==> src/rtl/rpi_reg_rx.sv <==
// RPi-to-TI half of the TIPI register interface: synchronizes the RPi serial
// link into the RD/RC byte registers and presents them on the TI data bus.
module rpi_reg_rx #(
  parameter int          SYNC_STAGES = 2,
  parameter logic [15:0] RD_ADDR     = 16'h5ffb,
  parameter logic [15:0] RC_ADDR     = 16'h5ff9
) (
  input  logic        clk,
  input  logic        rst_n,
  input  logic        rpi_dclk,
  input  logic        rpi_cclk,
  input  logic        rpi_sdata,
  input  logic        rpi_le,
  input  logic [0:15] ti_a,
  input  logic        ti_memen,
  input  logic        ti_dbin,
  input  logic        crubit_q,
  output logic [7:0]  rd,
  output logic [7:0]  rc,
  output logic [0:7]  dbus_q,
  output logic        dbus_oe_n,
  output logic        rd_fresh,
  output logic        frame_err
);

  localparam int NSYNC = 5;

  logic             rd_sel_s;
  logic             rc_sel_s;
  logic [NSYNC-1:0] async_in_s;
  logic [NSYNC-1:0] synced_s;
  logic [NSYNC-1:0] sync_r [SYNC_STAGES];
  logic [3:0]       edge_now_s;
  logic [3:0]       prev_r;
  logic [3:0]       rise_s;
  logic             dclk_rise_r;
  logic             cclk_rise_r;
  logic             le_rise_r;
  logic             sdata_r;
  logic [7:0]       dsr_r;
  logic [7:0]       csr_r;
  logic [3:0]       dcnt_r;
  logic [3:0]       ccnt_r;
  logic [7:0]       rd_r;
  logic [7:0]       rc_r;
  logic             rd_fresh_r;
  logic             frame_err_r;
  logic             bad_d_s;
  logic             bad_c_s;

  function automatic logic [3:0] sat_inc(input logic [3:0] v);
    sat_inc = (v == 4'd15) ? 4'd15 : v + 4'd1;
  endfunction

  assign rd_sel_s = crubit_q & ~ti_memen & ti_dbin & (ti_a == RD_ADDR);
  assign rc_sel_s = crubit_q & ~ti_memen & ti_dbin & (ti_a == RC_ADDR);

  // Bit order of every synchronizer word: {rd_sel, le, sdata, cclk, dclk}.
  assign async_in_s = {rd_sel_s, rpi_le, rpi_sdata, rpi_cclk, rpi_dclk};
  assign synced_s   = sync_r[SYNC_STAGES-1];
  assign edge_now_s = {synced_s[4], synced_s[3], synced_s[1], synced_s[0]};
  assign rise_s     = edge_now_s & ~prev_r;

  assign bad_d_s = (dcnt_r != 4'd0) && (dcnt_r != 4'd8);
  assign bad_c_s = (ccnt_r != 4'd0) && (ccnt_r != 4'd8);

  // Synchronizer chains and edge-detect history
  always_ff @(posedge clk or negedge rst_n) begin
    if (!rst_n) begin
      for (int i = 0; i < SYNC_STAGES; i++) sync_r[i] <= '0;
      prev_r <= 4'd0;
    end else begin
      sync_r[0] <= async_in_s;
      for (int i = 1; i < SYNC_STAGES; i++) sync_r[i] <= sync_r[i-1];
      prev_r <= edge_now_s;
    end
  end

  // Edge pulses are registered once more, sdata alongside, so it stays aligned
  always_ff @(posedge clk or negedge rst_n) begin
    if (!rst_n) begin
      dclk_rise_r <= 1'b0;
      cclk_rise_r <= 1'b0;
      le_rise_r   <= 1'b0;
      sdata_r     <= 1'b0;
    end else begin
      dclk_rise_r <= rise_s[0];
      cclk_rise_r <= rise_s[1];
      le_rise_r   <= rise_s[2];
      sdata_r     <= synced_s[2];
    end
  end

  // Shift/count, or commit; a shift edge coinciding with commit is dropped
  always_ff @(posedge clk or negedge rst_n) begin
    if (!rst_n) begin
      dsr_r       <= 8'h00;
      csr_r       <= 8'h00;
      dcnt_r      <= 4'd0;
      ccnt_r      <= 4'd0;
      rd_r        <= 8'h00;
      rc_r        <= 8'h00;
      frame_err_r <= 1'b0;
    end else if (le_rise_r) begin
      if (dcnt_r == 4'd8) rd_r <= dsr_r;
      if (ccnt_r == 4'd8) rc_r <= csr_r;
      if (bad_d_s || bad_c_s) frame_err_r <= 1'b1;
      dcnt_r <= 4'd0;
      ccnt_r <= 4'd0;
    end else begin
      if (dclk_rise_r) begin
        dsr_r  <= {dsr_r[6:0], sdata_r};
        dcnt_r <= sat_inc(dcnt_r);
      end
      if (cclk_rise_r) begin
        csr_r  <= {csr_r[6:0], sdata_r};
        ccnt_r <= sat_inc(ccnt_r);
      end
    end
  end

  // Fresh flag: a landing RD commit takes priority over a TI read clearing it
  always_ff @(posedge clk or negedge rst_n) begin
    if (!rst_n) begin
      rd_fresh_r <= 1'b0;
    end else if (le_rise_r && (dcnt_r == 4'd8)) begin
      rd_fresh_r <= 1'b1;
    end else if (rise_s[3]) begin
      rd_fresh_r <= 1'b0;
    end
  end

  // TI read mux; the TI bus is asynchronous so this path is combinational
  always_comb begin
    dbus_oe_n = 1'b1;
    dbus_q    = 8'h00;
    if (rd_sel_s) begin
      dbus_oe_n = 1'b0;
      dbus_q    = rd_r;
    end else if (rc_sel_s) begin
      dbus_oe_n = 1'b0;
      dbus_q    = rc_r;
    end else begin
      dbus_oe_n = 1'b1;
      dbus_q    = 8'h00;
    end
  end

  assign rd        = rd_r;
  assign rc        = rc_r;
  assign rd_fresh  = rd_fresh_r;
  assign frame_err = frame_err_r;

endmodule

==> config.mk <==
export PLATFORM = ihp-sg13g2
export DESIGN_NAME = rpi_reg_rx
export DESIGN_NICKNAME = d
export VERILOG_FILES = /design/src/rtl/rpi_reg_rx.sv
export SDC_FILE = /design/constraint.sdc
export NUM_CORES = 1
export LEC_CHECK = 0
export ABC_AREA = 0
export ABC_CLOCK_PERIOD_IN_PS = 1300
export BUFFER_PORTS_ARGS = -buffer_cell sg13g2_buf_2
export CAP_MARGIN = 20
export CORE_MARGIN = 22
export CORE_UTILIZATION = 55
export CTS_CLUSTER_DIAMETER = 50
export DETAILED_ROUTE_END_ITERATION = 7
export PLACE_DENSITY = 0.9
export SYNTH_ARGS = -nofsm -noshare
export SYNTH_HDL_FRONTEND = slang
export SYNTH_SLANG_ARGS = --single-unit
export TNS_END_PERCENT = 30
==> constraint.sdc <==
create_clock -name clk -period 1.3 [get_ports clk]
set_input_delay 0.065 -clock clk [delete_from_list [all_inputs] [get_ports clk]]
set_output_delay 0.065 -clock clk [all_outputs]
set_load 0.05 [all_outputs]
==> metrics.md <==
| Metric | Value |
|---|---|
| Status | finished with violations |
| Failing checks | max-fanout violations |
| Metal3 routed WL | 2880 um |
| Die height | 134 um |
| Most used cell along the critical path | buf_2 |
| Gr ovfl total | 0 |
| Post-cts resize count | 0 |
| WL Metal4 | 79 um |
| Total GRT Usage | ~6.3% |
| TritonCTS clock tree | built |
| RSZ-0062 raised after global routing | no |
| Min-delay worst type | primary input to register |
| DR top layer | Metal4 |
| First-pass GRT wire length | 11900 um |
| DRT antenna net count | 0 |
| Initial Utilization | 57.3% |
| Leakage Power | 186 nW |
| Synth warnings | 1 |
| Via count of the first global-routing pass | ~1700 |
| Final Max Tran Viols | 0 |
| DP HPWL | 5870 um |
| Reg clk slew, reported paths | 30 ps |
| CP Depth | 6 |
| Achievable Freq | 868 MHz |
| CP Class | primary input to output pin |
| Final instance area | about 0.0055 mm2 |
| CP Data Required Time | 1240 ps |
| Drt first pass iters | 4 |
| WHS Path Cells | 4 |
| Crit path launch type | primary input |
| Buffers on Ports | 51 |
| GPL Wtd Cong | 0.503 |
| Clock root buffer | buf_4 |
| Cell Area, Synth | 0.00447 mm2 |
| Core box area | 0.00780 mm2 |
| Final setup viols | 0 |
| Crit-path max FO | 5 |
| Initial antenna violation count | 0 |
| Max-fanout violation count | 1 |
| CP arrival | roughly 1100 ps |
| Hold Violations, Final | 0 |
| Synth top area share | 65.8% |
| Worst vdd ir | ~0.0085 V |
| Sequential share of the synthesized area | 65.8% |
| Synth area leaders | dfrbpq_1, mux2_1, nor4_2 |
| Hold buffers post-CTS | 5 |
| Final wirelength | 7810 um |
| Critical-path cell list | buf_2 -> and4_1 -> nand4_1 -> buf_4 -> nor4_2 -> buf_2 |
| Syn nets | 205 |
| Share of layout cells above drive strength 1 | between 20% and 30% |
| Slowest CP cell | nand4_1 |
| Final period util | 88.7% |
| Die ar. | 0.0180 mm2 |
| Largest net degree at the start of global routing | 17 |
| Initial DRC count | 126 |
| Post-layout min period | roughly 1200 ps |
| Final Net Count | 299 |
| Vias | approximately 1700 |
| Buffer levels on the longest clock path | 2 |
| Top FF cell, synth | dfrbpq_1 |
| Power Density | 838 mW/mm2 |
| Postcts setup bufs | 0 |
| Die Wd | 134 um |
| Post-synth cell types | 24 |
| Yosys top cell by area | dfrbpq_1 |
| DRC Markers | 0 |
| Clock skew | 5.04 ps |
| TAP cells | 0 |
| Clock sinks | 60 |
| Most frequent cells in the layout | dfrbpq_1, buf_2, mux2_1 |
| Worst R2R Path Depth | 4 |
| Layout area overhead | 23.9% |
| WL Metal2 | 4850 um |
| Clock latency at the later pin of the worst-skew pair | roughly 330 ps |
| # fillers | 323 |
| Slowest cell delay on critical path | 320 ps |
| Mean routed wirelength per cell | roughly 28 um |
| Max-Cap Viols | 0 |
| CP Capture Type | output pin |
| Crit-path leading delay family | simple AND/OR/NAND/NOR gates |
| Syn_area_per_cell | between 20 and 25 um2 |
| Num rows | 23 |
| CP bufs+invs | 3 |
| N_diodes | 0 |
| CTS buffer count | 17 |
| Synth Register Bits | 60 |
| Post-Syn Instances | 180 |
| Dpl cell area | 0.00504 mm2 |
| Setup TNS | 0 ps |
| Slew @ Worst Pin | 348 ps |
| I/O pin cnt | 52 |
| Relative slew margins | 86.1% |
| H-tree depth | 4 |
| Commonest non-fill, non-tap cell in the layout | dfrbpq_1 |
| Vias per Instance | 5.99 |
## through the flow
step / utilization [%] / hold slack, ps / cells / power (mW) / setup WS (ps)
after global routing: 70.9 / 74.6 / 276 / 4.78 / 75.4
after CTS: 70.9 / 73.0 / 276 / 4.67 / 148
after detailed placement: 64.6 / 157 / 250 / 3.22 / 151
after floorplan: - / 97.2 / 180 / 3.10 / 378
after global placement: 64.5 / 156 / 249 / 3.20 / 180
final: 70.9 / 89.5 / 276 / 4.64 / 147
## worst min-delay path, stage by stage
cell and delay (ps):
buf_2 60, nand4_1 50, buf_1 140, nor4_2 70
## state kept, by name, indices dropped and copies added (netlist names)
register,flops
dsr_r,8
dclk_rise_r,1
ccnt_r,4
sdata_r,1
sync_r,5
dcnt_r,4
rc,8
cclk_rise_r,1
rd,8
frame_err,1
synced_s,5
prev_r,4
le_rise_r,1
csr_r,8
rd_fresh,1
## worst paths after layout
| kind | slack [ps] | end | startpoint |
|---|---|---|---|
| hold reg to reg | 190 | synced_s[1] | sync_r[6] |
| max in group asynchronous | 480 | csr_r[5] | rst_n |
| min in group asynchronous | 290 | synced_s[1] | rst_n |
| setup / recovery | 150 | dbus_q[6] | ti_a[5] |
| setup reg to reg | 300 | rd[6] | le_rise_r |
| hold / removal | 90 | sync_r[9] | ti_a[8] |
## routing by layer
metal	up-vias	track usage, %
Metal5	-	0
Metal4	0	0
Metal3	21	8.67
Metal2	754	17.8
Metal1	877	-
## kinds of logic (layout without fill, tap and decap cells)
kind of cell | Yosys count | in the layout | synth area share, %
mux | 32 | 32 | 13.0
simple gates | 53 | 53 | 14.1
compound gates | 19 | 19 | 3.94
flops | 60 | 60 | 65.8
buf+inv | 16 | 112 | 3.21
## synth_stat cells (all sizes together), types with 4 or more instances
library cell,n
a21oi,15
and2,12
buf,9
dfrbpq,60
inv,7
mux2,32
nand3,5
nand4,4
nor2b,6
nor3,6
nor4,9
## where the power goes
part           switching, mW  internal (mW)
Combinational          0.102          0.163
Sequential             0.122           2.82
Clock                  0.502          0.933
## area by class of cell
cell class | count | area (um2) | area share [%]
clock inverters | 4 | 21.8 | 0.393
repair buffers | 84 | 758 | 13.7
flip-flops and latches | 60 | 2940 | 53.1
inverters | 7 | 38.1 | 0.688
multi-input cells | 104 | 1390 | 25.0
clock buffers | 17 | 392 | 7.08
(Power assumes the default switching activity.)
